This design was run with a modified .lib file in place of the original IHP SG13G2 PDK's. Gate delays, capacitances and power were changed (see the excerpt below), so these are not the results of the original IHP SG13G2. The PDK's .lef, .gds and wire RC files are unchanged.

[config.mk]
export PLATFORM = ihp-sg13g2
export DESIGN_NAME = ila_readout_ctrl_flat
export DESIGN_NICKNAME = d
export VERILOG_FILES = /design/src/rtl/ila_readout_ctrl_if.sv /design/src/rtl/ila_readout_ctrl.sv /design/src/flat_wrapper.sv
export SDC_FILE = /design/constraint.sdc
export NUM_CORES = 1
export LEC_CHECK = 0
export BUFFER_PORTS_ARGS = -buffer_cell sg13g2_buf_1
export CELL_PAD_IN_SITES_DETAIL_PLACEMENT = 1
export CELL_PAD_IN_SITES_GLOBAL_PLACEMENT = 1
export CORE_MARGIN = 25
export CORE_UTILIZATION = 41
export CTS_CLUSTER_DIAMETER = 100
export DETAILED_ROUTE_END_ITERATION = 8
export LIB_FILES = /design/modified/sg13g2_stdcell_typ_1p20V_25C.lib
export PLACE_DENSITY = 0.81
export SLEW_MARGIN = 40
export SYNTH_ARGS = -nofsm -noshare
export SYNTH_HDL_FRONTEND = slang
export SYNTH_SLANG_ARGS = --single-unit
[constraint.sdc]
create_clock -name clk -period 1.1 [get_ports clk]
set_input_delay 0.055 -clock clk [delete_from_list [all_inputs] [get_ports clk]]
set_output_delay 0.055 -clock clk [all_outputs]
set_load 0.01 [all_outputs]
[src/rtl/ila_readout_ctrl_if.sv]
// Valid/ready stream that carries ila_core buffer words out of ila_readout_ctrl.
interface ila_readout_ctrl_if #(
    parameter int DATA_W = 32
);
    logic              m_valid;
    logic [DATA_W-1:0] m_data;
    logic              m_last;
    logic              m_ready;

    modport master (output m_valid, output m_data, output m_last, input m_ready);
    modport slave  (input m_valid, input m_data, input m_last, output m_ready);
endinterface

[src/rtl/ila_readout_ctrl.sv]
// Clear/capture/readout sequencer for one ila_core; streams the buffer sample-major, word 0 first.
// Optional ARM-state capture timeout is enabled by defining ILA_RDCTRL_TIMEOUT_EN.
module ila_readout_ctrl #(
    parameter  int DATA_W    = 32,
    parameter  int BUFFER_W  = 8,
    parameter  int SIGNAL_W  = 64,
    parameter  int TIMEOUT_W = 16,
    localparam int N_WORDS   = (SIGNAL_W + DATA_W - 1) / DATA_W,
    localparam int SEL_W     = (N_WORDS > 1) ? $clog2(N_WORDS) : 1
) (
    input  logic                 clk,
    input  logic                 rst,
    input  logic                 start,
    input  logic                 abort,
    input  logic [BUFFER_W-1:0]  n_samples,
    input  logic [TIMEOUT_W-1:0] timeout_lim,
    input  logic [BUFFER_W-1:0]  ila_samples,
    input  logic [DATA_W-1:0]    ila_value,
    output logic [BUFFER_W-1:0]  ila_index,
    output logic [SEL_W-1:0]     ila_value_select,
    output logic                 ila_rst_soft,
    output logic                 busy,
    output logic                 done,
    output logic                 timed_out,
    ila_readout_ctrl_if.master   m_if
);

    typedef enum logic [2:0] {
        S_IDLE, S_CLEAR, S_ARM, S_ADDR, S_FETCH, S_SEND, S_DONE
    } state_t;

    state_t              r_state, w_state_nxt;
    logic [BUFFER_W-1:0] r_n_req, r_idx, r_index;
    logic [SEL_W-1:0]    r_word, r_sel;
    logic [DATA_W-1:0]   r_m_data;
    logic                r_m_valid, r_m_last, r_timed_out;

    logic                w_samples_ok, w_timeout, w_arm_timeout;
    logic                w_word_wrap, w_last_word;
    logic [BUFFER_W-1:0] w_idx_nxt;
    logic [SEL_W-1:0]    w_word_nxt;

    assign w_samples_ok  = (ila_samples >= r_n_req);
    assign w_arm_timeout = (r_n_req != '0) && !w_samples_ok && w_timeout;
    assign w_word_wrap   = (r_word == SEL_W'(N_WORDS - 1));
    assign w_last_word   = (r_idx == r_n_req - 1'b1) && w_word_wrap;
    assign w_word_nxt    = w_word_wrap ? '0 : r_word + 1'b1;
    assign w_idx_nxt     = w_word_wrap ? r_idx + 1'b1 : r_idx;

`ifdef ILA_RDCTRL_TIMEOUT_EN
    logic [TIMEOUT_W-1:0] r_tmo_lim, r_tmo_cnt;

    always_ff @(posedge clk or posedge rst) begin
        if (rst) begin
            r_tmo_lim <= '0;
            r_tmo_cnt <= '0;
        end else begin
            if (r_state == S_IDLE && start && !abort)
                r_tmo_lim <= timeout_lim;
            r_tmo_cnt <= (r_state == S_ARM) ? r_tmo_cnt + 1'b1 : '0;
        end
    end

    // A zero limit disables the timeout; the count cannot wrap before a nonzero limit is hit.
    assign w_timeout = (r_tmo_lim != '0) && (r_tmo_cnt == r_tmo_lim);
`else
    logic w_unused_timeout_lim;
    assign w_unused_timeout_lim = ^timeout_lim;
    assign w_timeout = 1'b0;
`endif

    always_ff @(posedge clk or posedge rst) begin
        if (rst) begin
            r_state <= S_IDLE;
        end else begin
            r_state <= w_state_nxt;
        end
    end

    // NOTE: every output of an always_comb gets a default first, so no path can infer a latch.
    always_comb begin
        w_state_nxt = r_state;
        case (r_state)
            S_IDLE:  if (start) w_state_nxt = S_CLEAR;
            S_CLEAR: w_state_nxt = S_ARM;
            S_ARM: begin
                if (r_n_req == '0)
                    w_state_nxt = S_DONE;
                else if (w_samples_ok)
                    w_state_nxt = S_ADDR;
                else if (w_arm_timeout)
                    w_state_nxt = (ila_samples == '0) ? S_DONE : S_ADDR;
            end
            S_ADDR:  w_state_nxt = S_FETCH;
            S_FETCH: w_state_nxt = S_SEND;
            S_SEND:  if (m_if.m_ready) w_state_nxt = r_m_last ? S_DONE : S_ADDR;
            S_DONE:  w_state_nxt = S_IDLE;
            default: w_state_nxt = S_IDLE;
        endcase
        if (abort)
            w_state_nxt = S_IDLE;
    end

    // NOTE: sequential state uses non-blocking assignments so every register samples pre-edge values.
    always_ff @(posedge clk or posedge rst) begin
        if (rst) begin
            r_n_req     <= '0;
            r_idx       <= '0;
            r_word      <= '0;
            r_index     <= '0;
            r_sel       <= '0;
            r_m_data    <= '0;
            r_m_valid   <= 1'b0;
            r_m_last    <= 1'b0;
            r_timed_out <= 1'b0;
        end else if (abort) begin
            r_m_valid <= 1'b0;
            r_m_last  <= 1'b0;
        end else begin
            case (r_state)
                S_IDLE: if (start) r_n_req <= n_samples;
                S_CLEAR: begin
                    r_idx       <= '0;
                    r_word      <= '0;
                    r_timed_out <= 1'b0;
                end
                S_ARM: begin
                    if (w_arm_timeout) begin
                        r_n_req     <= ila_samples;
                        r_timed_out <= 1'b1;
                    end
                    if (w_state_nxt == S_ADDR) begin
                        r_index <= r_idx;
                        r_sel   <= r_word;
                    end
                end
                S_FETCH: begin
                    r_m_data  <= ila_value;
                    r_m_valid <= 1'b1;
                    r_m_last  <= w_last_word;
                end
                S_SEND: begin
                    if (m_if.m_ready) begin
                        r_m_valid <= 1'b0;
                        r_m_last  <= 1'b0;
                        // Address moves on the handshake so the core has ADDR+FETCH to settle.
                        if (!r_m_last) begin
                            r_idx   <= w_idx_nxt;
                            r_word  <= w_word_nxt;
                            r_index <= w_idx_nxt;
                            r_sel   <= w_word_nxt;
                        end
                    end
                end
                default: ;
            endcase
        end
    end

    assign ila_index        = r_index;
    assign ila_value_select = r_sel;
    assign ila_rst_soft     = (r_state == S_CLEAR);
    assign busy             = (r_state != S_IDLE);
    assign done             = (r_state == S_DONE);
    assign timed_out        = r_timed_out;
    assign m_if.m_valid     = r_m_valid;
    assign m_if.m_data      = r_m_data;
    assign m_if.m_last      = r_m_last;

endmodule

[src/flat_wrapper.sv]
// flat-port wrapper written by rule: the top's interface ports become plain ports
module ila_readout_ctrl_flat 
#(
    parameter  int DATA_W    = 32,
    parameter  int BUFFER_W  = 8,
    parameter  int SIGNAL_W  = 64,
    parameter  int TIMEOUT_W = 16,
    localparam int N_WORDS   = (SIGNAL_W + DATA_W - 1) / DATA_W,
    localparam int SEL_W     = (N_WORDS > 1) ? $clog2(N_WORDS) : 1
)
  (clk, rst, start, abort, n_samples, timeout_lim, ila_samples, ila_value, ila_index, ila_value_select, ila_rst_soft, busy, done, timed_out, m_if_m_valid, m_if_m_data, m_if_m_last, m_if_m_ready);
  ila_readout_ctrl_if #(.DATA_W(DATA_W)) m_if_i ();
  input  logic clk;
  input  logic rst;
  input  logic start;
  input  logic abort;
  input  logic [BUFFER_W-1:0] n_samples;
  input  logic [TIMEOUT_W-1:0] timeout_lim;
  input  logic [BUFFER_W-1:0] ila_samples;
  input  logic [DATA_W-1:0] ila_value;
  output logic [BUFFER_W-1:0] ila_index;
  output logic [SEL_W-1:0] ila_value_select;
  output logic ila_rst_soft;
  output logic busy;
  output logic done;
  output logic timed_out;
  output wire logic [$bits(m_if_i.m_valid)-1:0] m_if_m_valid;
  output wire logic [$bits(m_if_i.m_data)-1:0] m_if_m_data;
  output wire logic [$bits(m_if_i.m_last)-1:0] m_if_m_last;
  input wire logic [$bits(m_if_i.m_ready)-1:0] m_if_m_ready;
  assign m_if_m_valid = m_if_i.m_valid;
  assign m_if_m_data = m_if_i.m_data;
  assign m_if_m_last = m_if_i.m_last;
  assign m_if_i.m_ready = m_if_m_ready;
  ila_readout_ctrl #(.DATA_W(DATA_W), .BUFFER_W(BUFFER_W), .SIGNAL_W(SIGNAL_W), .TIMEOUT_W(TIMEOUT_W)) u_core (.clk(clk), .rst(rst), .start(start), .abort(abort), .n_samples(n_samples), .timeout_lim(timeout_lim), .ila_samples(ila_samples), .ila_value(ila_value), .ila_index(ila_index), .ila_value_select(ila_value_select), .ila_rst_soft(ila_rst_soft), .busy(busy), .done(done), .timed_out(timed_out), .m_if(m_if_i));
endmodule
[ihp-sg13g2_excerpts/config.mk]
# Excerpt of ihp-sg13g2/config.mk
# The design's config.mk overrides what is set with ?=.
export DONT_USE_CELLS += \
sg13g2_lgcp_1 \
sg13g2_sighold \
sg13g2_slgcp_1 \
sg13g2_dfrbp_2
export CORE_MARGIN ?= 17.5
export PLACE_DENSITY ?= 0.65
export MIN_ROUTING_LAYER    ?= Metal2
export MAX_ROUTING_LAYER    ?= Metal5
[ihp-sg13g2_excerpts/tech.lef]
# Excerpt of ihp-sg13g2/lef/sg13g2_tech.lef
LAYER Metal1
  TYPE ROUTING ;
  DIRECTION HORIZONTAL ;
  PITCH 0.42 ;
  WIDTH 0.16 ;
END Metal1
LAYER Metal2
  TYPE ROUTING ;
  DIRECTION VERTICAL ;
  PITCH 0.48 ;
  WIDTH 0.20 ;
END Metal2
LAYER Metal3
  TYPE ROUTING ;
  DIRECTION HORIZONTAL ;
  PITCH 0.42 ;
  WIDTH 0.20 ;
END Metal3
LAYER Metal4
  TYPE ROUTING ;
  DIRECTION VERTICAL ;
  PITCH 0.48 ;
  WIDTH 0.20 ;
END Metal4
LAYER Metal5
  TYPE ROUTING ;
  DIRECTION HORIZONTAL ;
  PITCH 0.42 ;
  WIDTH 0.20 ;
END Metal5
# Excerpt of ihp-sg13g2/lef/sg13g2_stdcell.lef
SITE CoreSite
  CLASS CORE ;
  SIZE 0.48 BY 3.78 ;
END CoreSite
[ihp-sg13g2_excerpts/setRC.tcl]
# Excerpt of ihp-sg13g2/setRC.tcl
# kohm/um and pF/um, for estimates until the routed wires are extracted.
set_layer_rc -layer Metal2 -resistance 2.53519E-03 -capacitance 1.69121E-04
set_layer_rc -layer Metal3 -resistance 1.54329E-03 -capacitance 1.82832E-04
set_layer_rc -layer Metal4 -resistance 6.31424E-04 -capacitance 1.66454E-04
set_layer_rc -layer Metal5 -resistance 6.84051E-04 -capacitance 8.57431E-05
set_wire_rc -signal -resistance 2.07259E-03 -capacitance 1.73072E-04
set_wire_rc -clock -resistance 2.48603E-03 -capacitance 1.44812E-04
[ihp-sg13g2_excerpts/modified/cells.lib]
/* Modified .lib (not the original IHP SG13G2 values) */
/* An excerpt, not the whole library; the values are the modified ones that the flow read. Cells:
   for some kinds of gate, the type with the most instances after synthesis (run 1). Some cells of
   the worst setup path after layout (run 1) are included. Some of that path's arcs have their delay
   table, with only the index points near the path's slews and loads. Where several tables fit an
   arc's edges, the slowest sets its delay; tables that set no delay on this path are left out. The
   other tables are samples, cut to their first index points. Everything else is left out. */
/* /design/modified/sg13g2_stdcell_typ_1p20V_25C.lib (modified) */
library (sg13g2_stdcell_typ_1p20V_25C) {
  delay_model : table_lookup;
  capacitive_load_unit (1,pf);
  leakage_power_unit : "1pW";
  time_unit : "1ns";
  voltage_unit : "1V";
  nom_voltage : 1.2;
  power_lut_template (POWER_7x7ds1) {
    variable_1 : input_transition_time;
    variable_2 : total_output_net_capacitance;
  }
  lu_table_template (TIMING_DELAY_7x7ds1) {
    variable_1 : input_net_transition;
    variable_2 : total_output_net_capacitance;
  }
  power_lut_template (passive_POWER_7x1ds1) {
    variable_1 : input_transition_time;
  }
  cell (sg13g2_a21oi_1) {
    area : 9.072;
    cell_leakage_power : 65.2519;
    pin (Y) {
      direction : "output";
      function : "!((A1*A2)+B1)";
      max_capacitance : 0.3;
    }
    pin (A1) {
      direction : "input";
      capacitance : 0.00217002;
      rise_capacitance : 0.00214986;
      fall_capacitance : 0.00219018;
    }
    pin (A2) {
      direction : "input";
      capacitance : 0.00219563;
      rise_capacitance : 0.00222899;
      fall_capacitance : 0.00216228;
    }
    pin (B1) {
      direction : "input";
      capacitance : 0.00207237;
      rise_capacitance : 0.00212314;
      fall_capacitance : 0.00202161;
    }
  }
  cell (sg13g2_a21oi_2) {
    area : 14.5152;
    pin (Y) {
      direction : "output";
      function : "!((A1*A2)+B1)";
      max_capacitance : 0.6;
      timing () {
        related_pin : "A1";
        timing_sense : negative_unate;
        timing_type : combinational;
        cell_fall (TIMING_DELAY_7x7ds1) {
          index_1 ("0.0966, 0.174");
          index_2 ("0.001, 0.0468");
          values ( \
            "0.0484302, 0.133502", \
            "0.0613056, 0.161492" \
          );
        }
      }
    }
    pin (A1) {
      direction : "input";
      capacitance : 0.00418539;
      rise_capacitance : 0.00414584;
      fall_capacitance : 0.00422493;
    }
    pin (A2) {
      direction : "input";
      capacitance : 0.0043778;
      rise_capacitance : 0.00444338;
      fall_capacitance : 0.00431222;
    }
    pin (B1) {
      direction : "input";
      capacitance : 0.00406088;
      rise_capacitance : 0.00416279;
      fall_capacitance : 0.00395896;
    }
  }
  cell (sg13g2_and2_1) {
    area : 9.072;
    cell_leakage_power : 115.592;
    pin (X) {
      direction : "output";
      function : "(A*B)";
      max_capacitance : 0.3;
      timing () {
        related_pin : "A";
        timing_sense : positive_unate;
        timing_type : combinational;
        cell_rise (TIMING_DELAY_7x7ds1) {
          index_1 ("0.0186, 0.0966, 0.174");
          index_2 ("0.001, 0.0234, 0.039");
          values ( \
            "0.0543639, 0.110767, 0.146604", \
            "0.0807595, 0.137961, 0.173735", \
            "0.098081, 0.15596, 0.191919" \
          );
        }
      }
    }
    pin (A) {
      direction : "input";
      capacitance : 0.00216118;
      rise_capacitance : 0.00216271;
      fall_capacitance : 0.00215963;
    }
    pin (B) {
      direction : "input";
      capacitance : 0.0021557;
      rise_capacitance : 0.00220107;
      fall_capacitance : 0.00211033;
    }
  }
  cell (sg13g2_buf_8) {
    area : 23.5872;
    cell_leakage_power : 477.956;
    pin (X) {
      direction : "output";
      function : "A";
      max_capacitance : 2.4;
      timing () {
        related_pin : "A";
        timing_sense : positive_unate;
        timing_type : combinational;
        cell_rise (TIMING_DELAY_7x7ds1) {
          index_1 ("0.0966, 0.174");
          index_2 ("0.001, 0.1872");
          values ( \
            "0.113351, 0.202911", \
            "0.143114, 0.23505" \
          );
        }
      }
    }
    pin (A) {
      direction : "input";
      capacitance : 0.00805183;
      rise_capacitance : 0.00818632;
      fall_capacitance : 0.00791736;
    }
  }
  cell (sg13g2_dfrbpq_1) {
    area : 48.9888;
    cell_leakage_power : 290.994;
    pin (Q) {
      direction : "output";
      function : "IQ";
      max_capacitance : 0.3;
    }
    pin (CLK) {
      direction : "input";
      capacitance : 0.00240962;
      rise_capacitance : 0.00258333;
      fall_capacitance : 0.00220696;
      internal_power () {
        rise_power (passive_POWER_7x1ds1) {
          index_1 ("0.0186, 0.0966, 0.174");
          values ( \
            "0.00850604, 0.00820859, 0.00822891" \
          );
        }
      }
    }
    pin (D) {
      direction : "input";
      capacitance : 0.00123507;
      rise_capacitance : 0.00122629;
      fall_capacitance : 0.00124386;
    }
    pin (RESET_B) {
      direction : "input";
      capacitance : 0.00442539;
      rise_capacitance : 0.00443403;
      fall_capacitance : 0.00441819;
    }
    ff (IQ,IQN) {
      clear : "RESET_B'";
      clocked_on : "CLK";
      next_state : "D";
    }
  }
  cell (sg13g2_dfrbpq_2) {
    area : 50.8032;
    pin (Q) {
      direction : "output";
      function : "IQ";
      max_capacitance : 0.6;
      timing () {
        related_pin : "CLK";
        timing_sense : non_unate;
        timing_type : rising_edge;
        cell_fall (TIMING_DELAY_7x7ds1) {
          index_1 ("0.0186, 0.0966, 0.174");
          index_2 ("0.001, 0.0468");
          values ( \
            "0.113421, 0.155835", \
            "0.138974, 0.181338", \
            "0.156188, 0.198549" \
          );
        }
      }
    }
    pin (CLK) {
      direction : "input";
      capacitance : 0.00241778;
      rise_capacitance : 0.00259179;
      fall_capacitance : 0.00221477;
    }
    pin (D) {
      direction : "input";
      capacitance : 0.00123825;
      rise_capacitance : 0.0012296;
      fall_capacitance : 0.00124692;
    }
    pin (RESET_B) {
      direction : "input";
      capacitance : 0.00446373;
      rise_capacitance : 0.00447274;
      fall_capacitance : 0.00445622;
    }
    ff (IQ,IQN) {
      clear : "RESET_B'";
      clocked_on : "CLK";
      next_state : "D";
    }
  }
  cell (sg13g2_inv_1) {
    area : 5.4432;
    cell_leakage_power : 40.322;
    pin (Y) {
      direction : "output";
      function : "!(A)";
      max_capacitance : 0.3;
      timing () {
        related_pin : "A";
        timing_sense : negative_unate;
        timing_type : combinational;
        cell_rise (TIMING_DELAY_7x7ds1) {
          index_1 ("0.0186, 0.0966");
          index_2 ("0.001, 0.0234");
          values ( \
            "0.0152179, 0.0628237", \
            "0.0294767, 0.0942605" \
          );
        }
      }
    }
    pin (A) {
      direction : "input";
      capacitance : 0.00223661;
      rise_capacitance : 0.00227698;
      fall_capacitance : 0.00219625;
    }
  }
  cell (sg13g2_mux2_1) {
    area : 18.144;
    cell_leakage_power : 263.583;
    pin (X) {
      direction : "output";
      function : "(!S*A0)+(S*A1)";
      max_capacitance : 0.3;
      timing () {
        related_pin : "S";
        timing_sense : negative_unate;
        timing_type : combinational;
        when : "(A0 * !A1)";
        cell_fall (TIMING_DELAY_7x7ds1) {
          index_1 ("0.0186, 0.0966");
          index_2 ("0.001, 0.0234, 0.039");
          values ( \
            "0.0942528, 0.139185, 0.163751", \
            "0.116955, 0.161838, 0.186487" \
          );
        }
      }
      internal_power () {
        related_pin : "S";
        rise_power (POWER_7x7ds1) {
          index_1 ("0.0186, 0.0966, 0.174");
          index_2 ("0.001, 0.0234, 0.039");
          values ( \
            "0.00880447, 0.00917365, 0.00920032", \
            "0.00871587, 0.00906633, 0.00912298", \
            "0.0086856, 0.00896739, 0.00902714" \
          );
        }
      }
    }
    pin (A0) {
      direction : "input";
      capacitance : 0.00225225;
      rise_capacitance : 0.00228664;
      fall_capacitance : 0.00221784;
    }
    pin (A1) {
      direction : "input";
      capacitance : 0.00233653;
      rise_capacitance : 0.00237079;
      fall_capacitance : 0.00230228;
    }
    pin (S) {
      direction : "input";
      capacitance : 0.00409075;
      rise_capacitance : 0.00412824;
      fall_capacitance : 0.00405326;
    }
  }
  cell (sg13g2_nand2_2) {
    area : 10.8864;
    pin (Y) {
      direction : "output";
      function : "!(A*B)";
      max_capacitance : 0.6;
      timing () {
        related_pin : "B";
        timing_sense : negative_unate;
        timing_type : combinational;
        cell_fall (TIMING_DELAY_7x7ds1) {
          index_1 ("0.0966, 0.174");
          index_2 ("0.001, 0.0468, 0.078");
          values ( \
            "0.063091, 0.187168, 0.261097", \
            "0.0777989, 0.221873, 0.299152" \
          );
        }
      }
    }
    pin (A) {
      direction : "input";
      capacitance : 0.0041378;
      rise_capacitance : 0.00420632;
      fall_capacitance : 0.00406928;
    }
    pin (B) {
      direction : "input";
      capacitance : 0.00422772;
      rise_capacitance : 0.00440471;
      fall_capacitance : 0.00405072;
    }
  }
  cell (sg13g2_nand4_1) {
    area : 10.8864;
    cell_leakage_power : 78.7517;
    pin (Y) {
      direction : "output";
      function : "!(A*B*C*D)";
      max_capacitance : 0.3;
    }
    pin (A) {
      direction : "input";
      capacitance : 0.00212456;
      rise_capacitance : 0.00214783;
      fall_capacitance : 0.00210129;
    }
    pin (B) {
      direction : "input";
      capacitance : 0.00222765;
      rise_capacitance : 0.00229917;
      fall_capacitance : 0.00215613;
    }
    pin (C) {
      direction : "input";
      capacitance : 0.00224151;
      rise_capacitance : 0.00232243;
      fall_capacitance : 0.00216059;
    }
    pin (D) {
      direction : "input";
      capacitance : 0.00221951;
      rise_capacitance : 0.00230974;
      fall_capacitance : 0.00212929;
    }
  }
  cell (sg13g2_nor2_1) {
    area : 7.2576;
    cell_leakage_power : 56.388;
    pin (Y) {
      direction : "output";
      function : "!(A+B)";
      max_capacitance : 0.3;
    }
    pin (A) {
      direction : "input";
      capacitance : 0.00294946;
      rise_capacitance : 0.00292181;
      fall_capacitance : 0.0029771;
    }
    pin (B) {
      direction : "input";
      capacitance : 0.00283149;
      rise_capacitance : 0.00290299;
      fall_capacitance : 0.00275998;
    }
  }
  cell (sg13g2_nor4_2) {
    area : 21.7728;
    pin (Y) {
      direction : "output";
      function : "!(A+B+C+D)";
      max_capacitance : 0.6;
      timing () {
        related_pin : "B";
        timing_sense : negative_unate;
        timing_type : combinational;
        cell_rise (TIMING_DELAY_7x7ds1) {
          index_1 ("0.0186, 0.0966");
          index_2 ("0.001, 0.0468, 0.078");
          values ( \
            "0.0915057, 0.32784, 0.486522", \
            "0.113324, 0.350801, 0.5098" \
          );
        }
      }
    }
    pin (A) {
      direction : "input";
      capacitance : 0.00558611;
      rise_capacitance : 0.00552158;
      fall_capacitance : 0.00565064;
    }
    pin (B) {
      direction : "input";
      capacitance : 0.00554565;
      rise_capacitance : 0.00552882;
      fall_capacitance : 0.00556246;
    }
    pin (C) {
      direction : "input";
      capacitance : 0.0055019;
      rise_capacitance : 0.00552915;
      fall_capacitance : 0.00547465;
    }
    pin (D) {
      direction : "input";
      capacitance : 0.00536795;
      rise_capacitance : 0.00554712;
      fall_capacitance : 0.00518878;
    }
  }
  cell (sg13g2_o21ai_1) {
    area : 9.072;
    cell_leakage_power : 115.242;
    pin (Y) {
      direction : "output";
      function : "!((A1+A2)*B1)";
      max_capacitance : 0.3;
      timing () {
        related_pin : "A1";
        timing_sense : negative_unate;
        timing_type : combinational;
        cell_rise (TIMING_DELAY_7x7ds1) {
          index_1 ("0.0186, 0.0966, 0.174");
          index_2 ("0.001, 0.0234");
          values ( \
            "0.046789, 0.156539", \
            "0.0667438, 0.179222", \
            "0.0797188, 0.198635" \
          );
        }
      }
      internal_power () {
        related_pin : "B1";
        rise_power (POWER_7x7ds1) {
          index_1 ("0.0186, 0.0966, 0.174");
          index_2 ("0.001, 0.0234");
          values ( \
            "0.00182971, 0.00238457", \
            "0.00166401, 0.00212956", \
            "0.00182421, 0.00197327" \
          );
        }
      }
    }
    pin (A1) {
      direction : "input";
      capacitance : 0.00310183;
      rise_capacitance : 0.00318705;
      fall_capacitance : 0.00301661;
    }
    pin (A2) {
      direction : "input";
      capacitance : 0.00307335;
      rise_capacitance : 0.00324534;
      fall_capacitance : 0.00290137;
    }
    pin (B1) {
      direction : "input";
      capacitance : 0.00295286;
      rise_capacitance : 0.00303565;
      fall_capacitance : 0.00287007;
    }
  }
  cell (sg13g2_or3_1) {
    area : 12.7008;
    cell_leakage_power : 97.5384;
    pin (X) {
      direction : "output";
      function : "(A+B+C)";
      max_capacitance : 0.3;
      timing () {
        related_pin : "A";
        timing_sense : positive_unate;
        timing_type : combinational;
        cell_rise (TIMING_DELAY_7x7ds1) {
          index_1 ("0.0186, 0.0966");
          index_2 ("0.001, 0.0234");
          values ( \
            "0.0535818, 0.109724", \
            "0.0875169, 0.143986" \
          );
        }
      }
    }
    pin (A) {
      direction : "input";
      capacitance : 0.00191973;
      rise_capacitance : 0.00192756;
      fall_capacitance : 0.00191191;
    }
    pin (B) {
      direction : "input";
      capacitance : 0.00187045;
      rise_capacitance : 0.00189764;
      fall_capacitance : 0.00184325;
    }
    pin (C) {
      direction : "input";
      capacitance : 0.00177828;
      rise_capacitance : 0.00184955;
      fall_capacitance : 0.00170702;
    }
  }
  cell (sg13g2_tielo) {
    area : 7.2576;
    cell_leakage_power : 49.7493;
    pin (L_LO) {
      direction : "output";
      function : "0";
    }
  }
  cell (sg13g2_xnor2_1) {
    area : 14.5152;
    cell_leakage_power : 202.558;
    pin (Y) {
      direction : "output";
      function : "!(A^B)";
      max_capacitance : 0.3;
      timing () {
        related_pin : "A";
        timing_sense : non_unate;
        timing_type : combinational;
        cell_rise (TIMING_DELAY_7x7ds1) {
          index_1 ("0.0186, 0.0966");
          index_2 ("0.001, 0.0234, 0.039");
          values ( \
            "0.042429, 0.145404, 0.215551", \
            "0.0639115, 0.170495, 0.240926" \
          );
        }
      }
    }
    pin (A) {
      direction : "input";
      capacitance : 0.00522826;
      rise_capacitance : 0.00525913;
      fall_capacitance : 0.0051974;
    }
    pin (B) {
      direction : "input";
      capacitance : 0.00473213;
      rise_capacitance : 0.00475194;
      fall_capacitance : 0.00471232;
    }
  }
}
# results with the modified .lib
---- Yosys cells after proc, flatten, opt, wreduce, memory -nomap -nowiden ----
Cells that the tools add are included.
operators by class
  $add $sub $neg .......................... 3
  order comparisons ....................... 1
  equal/unequal tests ..................... 12
  multiplexer cells ....................... 24
  bitwise gates (word level) .............. 1
  reductions and logical operators ........ 12
operator list
  cell                   count
  $mux W8                4
  $pmux W8 S2            2
  $mux W3                6
  $pmux W3 S6            1
  $eq A3 B2 Y1 const B   3
  $eq A3 B3 Y1 const B   3
  $add A8 B1 Y8 const B  1
  $eq A8 B8 Y1           1
  $ge A8 B8 Y1           1
  $logic_not A8 Y1       1
  $pmux W1 S2            4
  $sub A8 B1 Y8 const B  1
  $mux W1                7
  $reduce_bool A3 Y1     2
  $reduce_and A5 Y1      1
  $ne A2 B2 Y1 const B   2
  $reduce_and A2 Y1      2
  $reduce_and A4 Y1      1
  $reduce_bool A2 Y1     2
  $eq A3 B1 Y1 const B   1
  $logic_not A3 Y1       1
  $ne A3 B3 Y1 const B   1
  $reduce_and A3 Y1      1
  $ne A2 B1 Y1 const B   1
  3 further kinds        3
storage, ports and cells
  bits in registers ....................... 63
  input bits .............................. 69
  output and inout port bits .............. 47
  logic and storage cells ................. 62

---- Logic depth before layout (Yosys ltp) ----
Gate-level depths: netlist (run 1).
  depth in word-level cells ............... 8
  mapped depth ............................ 7
  mapped depth without buffers ............ 6

---- Least setup slack after synthesis (run 1) ----
No wires, ideal clock.
  path type ............................... flip-flop to flip-flop
  from .................................... reg u_core.r_idx[1]
  to ...................................... reg u_core.r_index[7], in the netlist u_core.ila_index[7]
  library setup time ...................... 0.080 ns
  data arrival time ....................... 0.878 ns
  required time ........................... 1.020 ns
  slack ................................... 0.142 ns
  stages on the path, launching flop included .. 8
  path buffers ............................ 1
  period minus slack after synthesis ...... 0.958 ns
  path through ............................ dfrbpq_1 > and4_1 > buf_8 > and3_2 > and2_2 > nand4_1 > xnor2_1 > mux2_1
on the way
  cells in the longest elaborated chain, start to end .. 5
ends and longest elaborated chain
  item                    line                     text
  start, declared         ila_readout_ctrl.sv:33   logic [BUFFER_W-1:0] r_n_req, r_idx, r_index;
  start signal, assigned  ila_readout_ctrl.sv:148  r_idx <= w_idx_nxt;
  $add A8 B1 Y8           ila_readout_ctrl.sv:48   assign w_idx_nxt = w_word_wrap ? r_idx + 1'b1 : r_idx;
  $mux W8                 ila_readout_ctrl.sv:48
  $mux W8                 ila_readout_ctrl.sv:147  if (!r_m_last) begin
  $mux W8                 ila_readout_ctrl.sv:143  if (m_if.m_ready) begin
  $pmux W8 S2             ila_readout_ctrl.sv:120  case (r_state)
  end signal, assigned    ila_readout_ctrl.sv:133  r_index <= r_idx;
  end signal, assigned    ila_readout_ctrl.sv:150  r_index <= w_idx_nxt;
  end, declared           ila_readout_ctrl.sv:33
Every way passes these cells. The select of a mux whose other input is x is not followed.
A chain may end at the register's enable or synchronous reset.

---- Final worst setup path (run 1) ----
  from .................................... reg u_core.r_n_req[0]
  to ...................................... reg u_core.r_index[3], in the netlist u_core.ila_index[3]
on the way
  cells in the longest elaborated chain, start to end .. 8
  elaborated cells between the ends (all ways) .. 9
  classes of those cells .................. 1 x order compare; 2 x eq/ne; 4 x mux; 2 x reduce/logical
ends and longest elaborated chain
  item                                    line                     text
  start, declared                         ila_readout_ctrl.sv:33
  start signal, assigned                  ila_readout_ctrl.sv:121  S_IDLE: if (start) r_n_req <= n_samples;
  start signal, assigned                  ila_readout_ctrl.sv:129  r_n_req <= ila_samples;
  $ge A8 B8 Y1                            ila_readout_ctrl.sv:43   assign w_samples_ok = (ila_samples >= r_n_req);
  $mux W3                                 ila_readout_ctrl.sv:89   else if (w_samples_ok)
  $mux W3 (*)                             ila_readout_ctrl.sv:87   if (r_n_req == '0)
  $pmux W3 S6 (*)                         ila_readout_ctrl.sv:83   case (r_state)
  $mux W3 (*)                             ila_readout_ctrl.sv:100  if (abort)
  $eq A3 B2 Y1 (*)                        ila_readout_ctrl.sv:132  if (w_state_nxt == S_ADDR) begin
  $ne A2 B1 Y1 (no source line) (*)       --
  $reduce_and A5 Y1 (no source line) (*)  --
Mark *: on every way between the ends. The rest lies on a longest branch, timed or not.

---- The excerpt's cells in the synthesized netlist (run 1) ----
cells by type
  cell type         count  area (µm²)
  dfrbpq_1          63     3086.3
  mux2_1            49     889.1
  o21ai_1           25     226.8
  nor2_1            16     116.1
  nand4_1           13     141.5
  inv_1             8      43.5
  xnor2_1           7      101.6
  a21oi_1           7      63.5
  buf_8             6      141.5
  and2_1            4      36.3
  nand2_2           2      21.8
  nor4_2            1      21.8
  a21oi_2           1      14.5
  or3_1             1      12.7
  tielo             1      7.3
  other types (19)  89     907.1
  total             293    5831.4

---- Worst setup path after layout (run 1), arc by arc ----
Loads are pin plus wire capacitance. Wire resistance can move a delay away from a plain table lookup.
launch
  path type ............................... flip-flop to flip-flop
  launch clock arrival .................... 0.3943 ns
arcs
  cell type  pins      transitions   wire delay to the input (ns)  slew at the input (ns)  fanout  output load (pF)  cell delay (ns)
  dfrbpq_2   CLK to Q  rise to fall  0.0000                        0.0375                  3       0.0184            0.1355
  nor4_2     B to Y    fall to rise  0.0004                        0.0278                  3       0.0147            0.1647
  nand2_2    B to Y    rise to fall  0.0001                        0.1525                  2       0.0084            0.0962
  a221oi_1   B1 to Y   fall to rise  0.0001                        0.0553                  1       0.0116            0.1547
  a21oi_2    A1 to Y   rise to fall  0.0002                        0.1556                  3       0.0143            0.0861
  o21ai_1    A1 to Y   fall to rise  0.0003                        0.0601                  2       0.0176            0.1397
  buf_8      A to X    rise to rise  0.0004                        0.1422                  8       0.0433            0.1512
  mux2_1     S to X    rise to fall  0.0009                        0.0468                  1       0.0024            0.1053
at the end point
  data arrival time ....................... 1.4302 ns
  required time ........................... 1.4159 ns
  slack ................................... -0.0143 ns

# results with the modified .lib
==> summary.txt, run 1 <==
Clock tree
  • Clock Pin Slew Worst Setup and Hold Paths: 0.04 ns
  • Total CTS buffers: 17
  • Worst-Skew Late Latency: about 0.4 ns
  • Clock sinks: 63
  • H-tree Lvls: 4
  • Clock tree from TritonCTS: built
  • Max Root-Sink Buffers: 2
  • Cell chosen for the clock root: sg13g2_buf_4

GRT
  • Total grt overflow: 0
  • Initial antenna violation count: 0
  • GRT Resource Usage Total: 0.0713
  • First-pass GRT wire length: between 20,000 and 25,000 um
  • Number of global-route vias before repair: between 2,000 and 3,000
  • Largest net degree at the start of global routing: 17

Finish
  • Final instance area: 7930 sq um
  • Antenna diode instance count: 0
  • Commonest cells after routing, fill and taps aside: 138 x sg13g2_buf_1, 57 x sg13g2_dfrbpq_1, 49 x sg13g2_mux2_1, 44 x sg13g2_dlygate4sd3_1, 25 x sg13g2_o21ai_1
  • Most common cell after layout, fill and taps aside: sg13g2_buf_1
  • Fraction of layout instances using a drive strength above 1: 0.108
  • Area Growth Syn to Fin: 36.1%
  • Post-layout nets: between 500 and 600

Hold path
  • Worst Hold Class: in2reg

Logic synthesis
  • Cells after Synth: a little under 300
  • Post-Syn Nets: 362
  • Synth warn: 1
  • #FFs+latches synth: 63
  • Proportion of synthesized chip area in sequential cells: 0.529
  • Average instance area after synthesis: 19.9 sq um
  • Yosys cell types: 34
  • Total standard cell area after synthesis: between 5000 and 6000 sq um

Run status
  • Result of the run: finished, violations left
  • Failing checks: max-fanout violations, negative setup slack

Critical path
  • Critical path arrival: between 1 and 1.5 ns
  • Critical path capture point type: flip-flop
  • Data required time at the worst endpoint: ~1.4 ns
  • Crit path max fanout: 8
  • Worst Setup Start Kind: flip-flop
  • Worst Setup Path Type: reg2reg

Route
  • Detailed-route via count: 2,895
  • Detailed Route Iter0 Violations: between 150 and 200
  • Drt pass-1 iters: 4
  • Via-per-instance ratio: between 5 and 6
  • Number of routed nets with antenna violations: 0
  • Total length of routed wires: roughly 16,000 um
  • Post-DR wirelength/cell: ~32 um
  • Post-route DRC violation count: 0

STA
  • RSZ-0062 raised after global routing: yes
  • Highest Clock Rate: around 900 MHz
  • Hold violation count in the final report: 0
  • Final setup vio count: 8
  • Final Skew: between 0.007 and 0.008 ns
  • Share of the clock period used by the worst path: 1.01
  • Slew HR: 0.899
  • Smallest setup slack after layout: -0.0143 ns
  • Max Transition Viols Final: 0
  • Final period demand of the worst path: between 1 and 1.5 ns
  • Worst Max-Slew Pin Slew: 0.253 ns
  • Max-fanout violation count: 1
  • Worst hold margin: about 0.15 ns

Die
  • Row Count: 31
  • Starting utilization of the core area: 0.420
  • Total core area: ~14,000 sq um
  • Horiz. Die Dim: between 150 and 200 um
  • Chip Height: 169 um
  • Number of placed I/O pins: around 120
  • Die Area: 28,600 sq um
  • Tapcells inserted: 0

Placed design
  • Number of port buffers: 98
  • Cell area after placement: roughly 6600 sq um
  • Placer Congestion: 0.520
  • HPWL reported at the end of detailed placement: 10,500 um

Power
  • Peak supply drop: between 6 and 7 mV
  • Static leakage: between 300 and 400 nW
  • Overall power of the completed layout: around 5.8 mW
  • Areal power density over the cells: 736 nW/um^2

Job
  • Maximum Capacitance Violations: 0
## state kept, by name, summed over array words and instances (netlist names)
name / flops
u_core.m_if.m_data: 32
u_core.ila_index: 8
u_core.r_idx: 8
u_core.r_n_req: 8
u_core.r_state: 3
u_core.ila_value_select: 1
u_core.m_if.m_last: 1
u_core.m_if.m_valid: 1
u_core.r_word: 1
## power by group
part / internal [mW] / switching, mW
registers: 2.97 / 0.253
logic: 0.604 / 0.631
clock network: 0.781 / 0.599
## through the flow
step / setup slack (ns) / std cells / utilization / setup TNS, ns
after floorplan: 0.142 / 293 / - / 0
after global placement: 0.0549 / 415 / 0.478 / 0
after detailed placement: 0.0168 / 415 / 0.478 / 0
after CTS: 0.00130 / 476 / 0.558 / 0
after global routing: -0.102 / 492 / 0.571 / -0.839
final: -0.0143 / 492 / 0.571 / -0.102
## path summary, 6_finish.rpt
| path | to | slack [ns] | startpoint | cells after the start |
|---|---|---|---|---|
| max | u_core.ila_index[3] | -0.01 | u_core.r_n_req[0] | 7 |
| min | u_core.r_state[0] | 0.15 | ila_samples[7] | 7 |
| max reg2reg | u_core.ila_index[3] | -0.01 | u_core.r_n_req[0] | 7 |
| min reg2reg | u_core.ila_index[2] | 0.21 | u_core.ila_index[2] | 1 |
| max in group asynchronous | u_core.m_if.m_data[11] | 0.32 | rst | 5 |
| min in group asynchronous | u_core.m_if.m_valid | 0.37 | rst | 3 |
## critical path: stages, from the launching register on
cell	delay [ns]
sg13g2_dfrbpq_2	0.14
sg13g2_nor4_2	0.16
sg13g2_nand2_2	0.10
sg13g2_a221oi_1	0.15
sg13g2_a21oi_2	0.09
sg13g2_o21ai_1	0.14
sg13g2_buf_8	0.15
sg13g2_mux2_1	0.11
## cells in the mapped netlist (all sizes together)
master,n,share of area
dfrbpq,63,0.53
mux2,49,0.15
o21ai,25,0.039
nor2,17,0.022
buf,16,0.041
nor2b,15,0.024
nand2,13,0.017
nand4,13,0.024
nand2b,12,0.019
nand3,12,0.019
a21oi,8,0.013
inv,8,0.0075
xnor2,7,0.017
xor2,6,0.015
and2,5,0.0081
a21o,3,0.0065
a221oi,3,0.0075
a22oi,3,0.0056
and3,3,0.0065
and4,3,0.0075
nand3b,3,0.0065
nor3,3,0.0047
nor4,1,0.0037
or3,1,0.0022
tielo,1,0.0012
## repair_timing
action | CTS | global route
setup buffers | 0 | 16
hold buffers | 44 | 0
hold endpoints to repair | 47 | 0
gates resized for setup | 0 | 20
endpoints found under the setup margin | 9 | 48
pin swaps | 1 | 10
## logic make-up (layout without fill, tap and decap cells)
| kind of cell | after synthesis | count (layout) | synth area share |
|---|---|---|---|
| DFF | 63 | 63 | 0.529 |
| buffers and inverters | 24 | 223 | 0.0488 |
| and+or+nand+nor | 101 | 101 | 0.164 |
| other | 1 | 1 | 0.00124 |
| muxes | 49 | 49 | 0.152 |
| xor gates and xnor gates | 13 | 13 | 0.0324 |
| AOI/OAI and AO/OA | 42 | 42 | 0.0719 |
## routing by layer
layer / vias to the layer above / routed length, um / global-route usage
Metal5: - / 6 / 0
Metal4: 2 / 445 / 0
Metal3: 63 / 5580 / 0.0917
Metal2: 1347 / 9590 / 0.207
Metal1: 1483 / - / -
## layout make-up
class	count	area (sq um)
sequential	63	3100
multi-input combinational	205	2480
tie	1	7.26
clock buffer	18	401
timing repair buffer	197	1910
inverter	8	43.5
fill	914	5960
(Power assumes the default switching activity.)
==> inputs of run 2 (changes only) <==
--- a/config.mk
+++ b/config.mk
@@ -8,7 +8,7 @@
 export BUFFER_PORTS_ARGS = -buffer_cell sg13g2_buf_1
 export CELL_PAD_IN_SITES_DETAIL_PLACEMENT = 1
 export CELL_PAD_IN_SITES_GLOBAL_PLACEMENT = 1
-export CORE_MARGIN = 25
+export CORE_MARGIN = 20
 export CORE_UTILIZATION = 41
 export CTS_CLUSTER_DIAMETER = 100
 export DETAILED_ROUTE_END_ITERATION = 8
# results with the modified .lib
==> run 2 against run 1 <==
Net effect:
- the run ends with max-fanout violations unresolved
- register-to-register slack better by 0.03 ns
- cell area shrank 1.4%
- core utilization up 0.86 points
- sequential cell count unchanged
- cell count decreased by 1.4%
- sequential share of layout area is 0.43 points higher
- clock skew grew 0.00078 ns
- die area down 11%
- sequential power down 1%
- clock power increased by 3%
- largest power group unchanged
==> summary.txt, run 2 (same netlist as run 1, synthesis figures left out) <==
Critical path
  • Critical path arrival: around 1.4 ns
  • Capture instance of the worst register-to-register path: u_core.ila_index[7]
  • CP top delay family: compound AO/OA/AOI/OAI gates
  • Worst flop-to-flop path startpoint: u_core.r_n_req[0]
  • R2R depth: 7
  • Worst Setup Start Kind: flip-flop
  • Worst Setup Path Type: reg2reg
  • Critical path capture point type: flip-flop
  • Delay contributed by the slowest stage of the critical path: ~0.19 ns
  • Combined buffer and inverter count along the critical path: 1
  • Critical path, cell by cell: nor4_2 > nand2_2 > a221oi_1 > a21oi_2 > o21ai_1 > buf_8 > mux2_1
  • Worst reg-to-reg setup slack: around 0.016 ns
  • Data required time at the worst endpoint: around 1.4 ns
  • Slowest library cell on the worst path: sg13g2_nor4_2
  • Crit path max fanout: 8

GRT
  • Busiest metal layer after global routing: Metal2
  • First-pass GRT wire length: roughly 22,000 um
  • Number of global-route vias before repair: ~3,100
  • GR Layer Usage Metal3: 0.104
  • Total grt overflow: 0
  • Global-route Metal4 utilization: 0.00160
  • Largest net degree at the start of global routing: 17
  • Metal2 Use GR: 0.216
  • Initial antenna violation count: 0
  • GRT Resource Usage Total: 0.0771

Route
  • Post-route DRC violation count: 0
  • Detailed Route Iter0 Violations: 156
  • Detailed-route via count: around 2,800
  • Number of routed nets with antenna violations: 0
  • Amount of wire on Metal3 after detailed routing: about 5500 um
  • Wire length on Metal2: around 8400 um
  • Metal4 routed wirelength: 250 um
  • Total length of routed wires: about 14,000 um
  • Post-DR wirelength/cell: ~29 um
  • Via-per-instance ratio: between 5 and 6
  • Drt pass-1 iters: 4

STA
  • RSZ-0062 raised after global routing: yes
  • Hold violation count in the final report: 0
  • Total Negative Setup Slacks: 0 ns
  • Final setup vio count: 0
  • Highest Clock Rate: between 900 and 1000 MHz
  • Max-fanout violation count: 1
  • Worst Max-Slew Pin Slew: 0.265 ns
  • Final period demand of the worst path: 1.08 ns
  • Slew HR: 0.895
  • Share of the clock period used by the worst path: 0.986
  • Max Transition Viols Final: 0
  • Final Skew: between 0.007 and 0.008 ns

Finish
  • Fraction of layout instances using a drive strength above 1: 0.0763
  • Commonest cells after routing, fill and taps aside: 137 x sg13g2_buf_1, 62 x sg13g2_dfrbpq_1, 49 x sg13g2_mux2_1, 44 x sg13g2_dlygate4sd3_1, 25 x sg13g2_o21ai_1
  • Area Growth Syn to Fin: 34.2%
  • Final instance area: 7830 sq um
  • Number of flip-flops in the largest register: 32
  • Antenna diode instance count: 0
  • Most common cell after layout, fill and taps aside: sg13g2_buf_1
  • Core utilization of the finished layout: 0.580
  • Post-layout nets: about 560

Die
  • Row Count: 30
  • Starting utilization of the core area: 0.432
  • Tapcells inserted: 0
  • Total core area: 13,500 sq um
  • Chip Height: ~160 um
  • Die Area: roughly 25,000 sq um
  • Horiz. Die Dim: 159 um
  • Number of placed I/O pins: 116

Run status
  • Failing checks: max-fanout violations
  • Result of the run: finished, violations left

Placed design
  • Placer Congestion: between 0.5 and 0.6
  • Cell area after placement: between 6000 and 7000 sq um
  • Number of port buffers: ~100
  • HPWL reported at the end of detailed placement: between 10,000 and 15,000 um

Clock tree
  • Clock Pin Slew Worst Setup and Hold Paths: around 0.04 ns
  • Clock tree from TritonCTS: built
  • H-tree Lvls: 4
  • Total CTS buffers: 17
  • Clock sinks: 63
  • Worst-Skew Late Latency: about 0.40 ns
  • Cell chosen for the clock root: sg13g2_buf_4
  • Max Root-Sink Buffers: 2

Power
  • Overall power of the completed layout: about 5.8 mW
  • Static leakage: about 300 nW
  • Areal power density over the cells: 738 nW/um^2
  • Peak supply drop: about 12 mV

Job
  • Maximum Capacitance Violations: 0

Hold path
  • Worst Hold Class: in2reg
  • HP Start: ila_samples[6]
  • Number of cells on the worst hold path: 6
  • Capture endpoint of the worst hold path: u_core.r_state[0]
[run 2: changes by cell type in the layout (fill, tap and decap cells not counted), moves of 2 or more]
cell	delta
sg13g2_nor2b_1	+2
sg13g2_dfrbpq_1	+5
sg13g2_buf_2	-5
sg13g2_nor2b_2	-2
sg13g2_dfrbpq_2	-5
[run 2: layout make-up]
type	instances	area, sq um
Clock buffer	18	401
Inverter	8	43.5
Fill cell	863	5670
Multi-Input combinational cell	205	2460
Timing Repair Buffer	190	1830
Tie cell	1	7.26
Sequential cell	63	3090
[run 2: what timing repair did]
action | 4_1_cts | 5_1_grt
pin swaps | 0 | 7
setup buffers | 0 | 5
gates cloned | 0 | 0
hold buffers | 44 | 0
setup endpoints to repair | 1 | 16
hold endpoints to repair | 48 | 0
resized for setup | 0 | 6
[run 2: worst max path at each step]
stage,from,to,slack (ns),depth (start not counted)
after floorplan,u_core.r_idx[1],u_core.ila_index[7],0.14,7
after global placement,u_core.r_n_req[0],u_core.ila_index[6],0.08,7
after detailed placement,u_core.r_n_req[0],u_core.ila_index[7],0.04,7
after CTS,u_core.r_state[2],busy,0.007,4
after global routing,u_core.r_n_req[0],u_core.ila_index[3],-0.06,7
final,u_core.r_n_req[0],u_core.ila_index[7],0.02,7
[run 2: worst reg2reg max path: cells and delay by family, from the launching register on]
kind                   cells  stage delay, ns
AND/OR/NAND/NOR            2            0.30
buffers and inverters      1            0.15
multiplexers               1            0.11
AO/OA/AOI/OAI              3            0.33
flip-flops                 1            0.13
[run 2: where the power goes]
group | internal [mW] | total, mW | switching, mW
sequential | 2.96 | 3.18 | 0.222
clock | 0.782 | 1.42 | 0.636
combinational | 0.580 | 1.18 | 0.597
[run 2: per-layer routing]
layer / vias up / share of wire
Metal4: 0 / 0.018
Metal5: - / 0
Metal3: 46 / 0.39
Metal2: 1331 / 0.59
Metal1: 1466 / -
[run 2: per-stage QoR]
| step | hold WS (ns) | worst slack (ns) | std cells |
|---|---|---|---|
| 6_report | 0.0103 | 0.0159 | 485 |
| 2_1_floorplan | 0.0957 | 0.142 | 293 |
| 3_3_place_gp | 0.202 | 0.0787 | 419 |
| 5_1_grt | 0.0202 | -0.0621 | 485 |
| 4_1_cts | 0.000352 | 0.00730 | 480 |
| 3_5_place_dp | 0.200 | 0.0358 | 419 |
==> inputs of run 3 (changes only) <==
--- a/config.mk
+++ b/config.mk
@@ -14,6 +14,7 @@
 export DETAILED_ROUTE_END_ITERATION = 8
 export LIB_FILES = /design/modified/sg13g2_stdcell_typ_1p20V_25C.lib
 export PLACE_DENSITY = 0.81
+export RECOVER_POWER = 100
 export SLEW_MARGIN = 40
 export SYNTH_ARGS = -nofsm -noshare
 export SYNTH_HDL_FRONTEND = slang
# results with the modified .lib
==> run 3 against run 2 <==
Net effect:
- the run still ends with max-fanout violations unresolved
- combinational power about the same
- non-clock buffer count unchanged
- via count fell by 0.21%
- setup slack hardly changed
- worst hold slack about the same
- critical path type unchanged
- sequential cell count stayed put
- sequential power is essentially flat
- cell count unchanged
- die area stayed put
- clock power barely moved
==> summary.txt, run 3 (same netlist as run 1, synthesis figures left out) <==
Run status
  • Result of the run: finished, violations left
  • Failing checks: max-fanout violations

Die
  • Horiz. Die Dim: 159 um
  • Chip Height: 159 um
  • Tapcells inserted: 0
  • Die Area: roughly 25,000 sq um
  • Number of placed I/O pins: between 100 and 150
  • Total core area: between 10,000 and 15,000 sq um
  • Starting utilization of the core area: 0.432
  • Row Count: 30

Clock tree
  • Total CTS buffers: 17
  • Worst-Skew Late Latency: approximately 0.40 ns
  • H-tree Lvls: 4
  • Clock Pin Slew Worst Setup and Hold Paths: ~0.040 ns
  • Clock tree from TritonCTS: built
  • Cell chosen for the clock root: sg13g2_buf_4
  • Clock sinks: between 60 and 70
  • Max Root-Sink Buffers: 2

Critical path
  • Capture instance of the worst register-to-register path: u_core.ila_index[7]
  • R2R depth: 7
  • Worst reg-to-reg setup slack: roughly 0.016 ns
  • Slowest library cell on the worst path: sg13g2_nor4_2
  • Worst Setup Path Type: reg2reg
  • Worst Setup Start Kind: flip-flop
  • Crit path from: u_core.r_n_req[0]
  • Critical path, cell by cell: nor4_2 > nand2_2 > a221oi_1 > a21oi_2 > o21ai_1 > buf_8 > mux2_1
  • Crit path max fanout: 8
  • Data required time at the worst endpoint: 1.42 ns
  • Worst flop-to-flop path startpoint: u_core.r_n_req[0]
  • CP Capture Point: u_core.ila_index[7]
  • Critical path arrival: 1.41 ns
  • Critical path capture point type: flip-flop
  • Delay contributed by the slowest stage of the critical path: approximately 0.19 ns

Finish
  • Area Growth Syn to Fin: 33.9%
  • Post-layout nets: approximately 560
  • Most common cell after layout, fill and taps aside: sg13g2_buf_1
  • Fraction of layout instances using a drive strength above 1: 0.0701
  • Core utilization of the finished layout: 0.578
  • Antenna diode instance count: 0
  • Number of flip-flops in the largest register: 32
  • Commonest cells after routing, fill and taps aside: 140 x sg13g2_buf_1, 62 x sg13g2_dfrbpq_1, 49 x sg13g2_mux2_1, 44 x sg13g2_dlygate4sd3_1, 25 x sg13g2_o21ai_1
  • Non-filler cells in the finished layout: between 400 and 500

Route
  • Detailed Route Iter0 Violations: about 160
  • Number of routed nets with antenna violations: 0
  • Drt pass-1 iters: 4
  • Detailed-route via count: 2,837
  • Post-DR wirelength/cell: ~29 um
  • Via-per-instance ratio: ~6
  • Post-route DRC violation count: 0
  • Total length of routed wires: 14,000 um

Power
  • Internal power: around 4.3 mW
  • Relative contribution of combinational cells to total power: 0.203
  • Clock share of power: 0.246
  • Peak supply drop: around 12 mV
  • Areal power density over the cells: between 700 and 800 nW/um^2
  • Overall power of the completed layout: slightly below 6 mW
  • Sequential fraction of design power: 0.551
  • Switch share: 0.252
  • Net Sw Power: 1.45 mW
  • Static leakage: about 300 nW

Placed design
  • Number of cells after detailed placement: ~420
  • Post-Place Worst Slack: 0.0358 ns
  • HPWL reported at the end of detailed placement: 10,400 um
  • Number of port buffers: 98
  • Placer Congestion: 0.543

STA
  • Highest Clock Rate: 922 MHz
  • Max Transition Viols Final: 0
  • Share of the clock period used by the worst path: 0.986
  • Final setup vio count: 0
  • Hold violation count in the final report: 0
  • Worst Max-Slew Pin Slew: approximately 0.27 ns
  • Max-fanout violation count: 1
  • Slew HR: 0.894
  • Final period demand of the worst path: around 1.1 ns
  • RSZ-0062 raised after global routing: yes
  • Smallest setup slack after layout: about 0.016 ns
  • Final Skew: roughly 0.008 ns

GRT
  • Total grt overflow: 0
  • GRT Resource Usage Total: 0.0771
  • First-pass GRT wire length: between 20,000 and 25,000 um
  • Number of global-route vias before repair: ~3,100
  • Initial antenna violation count: 0
  • Largest net degree at the start of global routing: 17

Hold path
  • Worst Hold Class: in2reg

Job
  • Maximum Capacitance Violations: 0
run 3: cell types whose count changed in the layout (fill, tap and decap cells not counted):
cell / change
sg13g2_buf_8: -1
sg13g2_buf_1: +3
sg13g2_buf_2: -2
run 3: worst min-delay path by stage:
stage / start / to / slack (ns) / cells after the start
floorplan: abort / u_core.m_if.m_valid / 0.1 / 1
finish: ila_samples[6] / u_core.r_state[0] / 0.01 / 6
detailed placement: u_core.ila_value_select / u_core.ila_value_select / 0.20 / 2
global placement: u_core.ila_index[7] / u_core.ila_index[7] / 0.20 / 1
global route: ila_samples[6] / u_core.r_state[0] / 0.02 / 6
CTS: ila_samples[6] / u_core.r_state[0] / 0.0004 / 6
run 3: layout make-up:
type / count / area, sq um
Clock buffer: 18 / 401
Fill cell: 866 / 5690
Inverter: 8 / 43.5
Multi-Input combinational cell: 205 / 2460
Sequential cell: 63 / 3090
Tie cell: 1 / 7.26
Timing Repair Buffer: 190 / 1810
run 3: per-stage QoR:
stage	TNS (ns)	area, sq um	hold slack, ns
3_5_place_dp	0	6660	0.200
2_1_floorplan	0	5830	0.0957
6_report	0	7810	0.0101
5_1_grt	-0.445	7810	0.0202
4_1_cts	0	7780	0.000352
3_3_place_gp	0	6660	0.202
run 3: per-layer routing:
layer   wire [um]  track usage
Metal3       5440        0.104
Metal4        252      0.00160
Metal5          0            0
Metal2       8340        0.216
run 3: timing repair:
| action | in CTS | in global routing |
|---|---|---|
| setup buffers | 0 | 5 |
| gates resized for setup | 0 | 6 |
| pin swaps | 0 | 7 |
| endpoints found under the hold margin | 48 | 0 |
| endpoints found under the setup margin | 1 | 16 |
| hold buffers | 44 | 0 |
run 3: power by group through the flow:
| stage | Clock (mW) | Combinational (mW) | Sequential [mW] |
|---|---|---|---|
| after floorplan | 0 | 0.543 | 3.26 |
| after global placement | 0 | 1.05 | 3.17 |
| after detailed placement | 0 | 1.09 | 3.19 |
| after CTS | 1.43 | 1.16 | 3.17 |
| after global routing | 1.54 | 1.31 | 3.24 |
| final | 1.42 | 1.17 | 3.18 |
run 3: worst max-delay path, delay by kind of cell (launching register included):
kind	cells	cell delay, ns
buffers and inverters	1	0.15
muxes	1	0.11
and+or+nand+nor	2	0.30
DFF	1	0.13
AOI/OAI and AO/OA	3	0.33
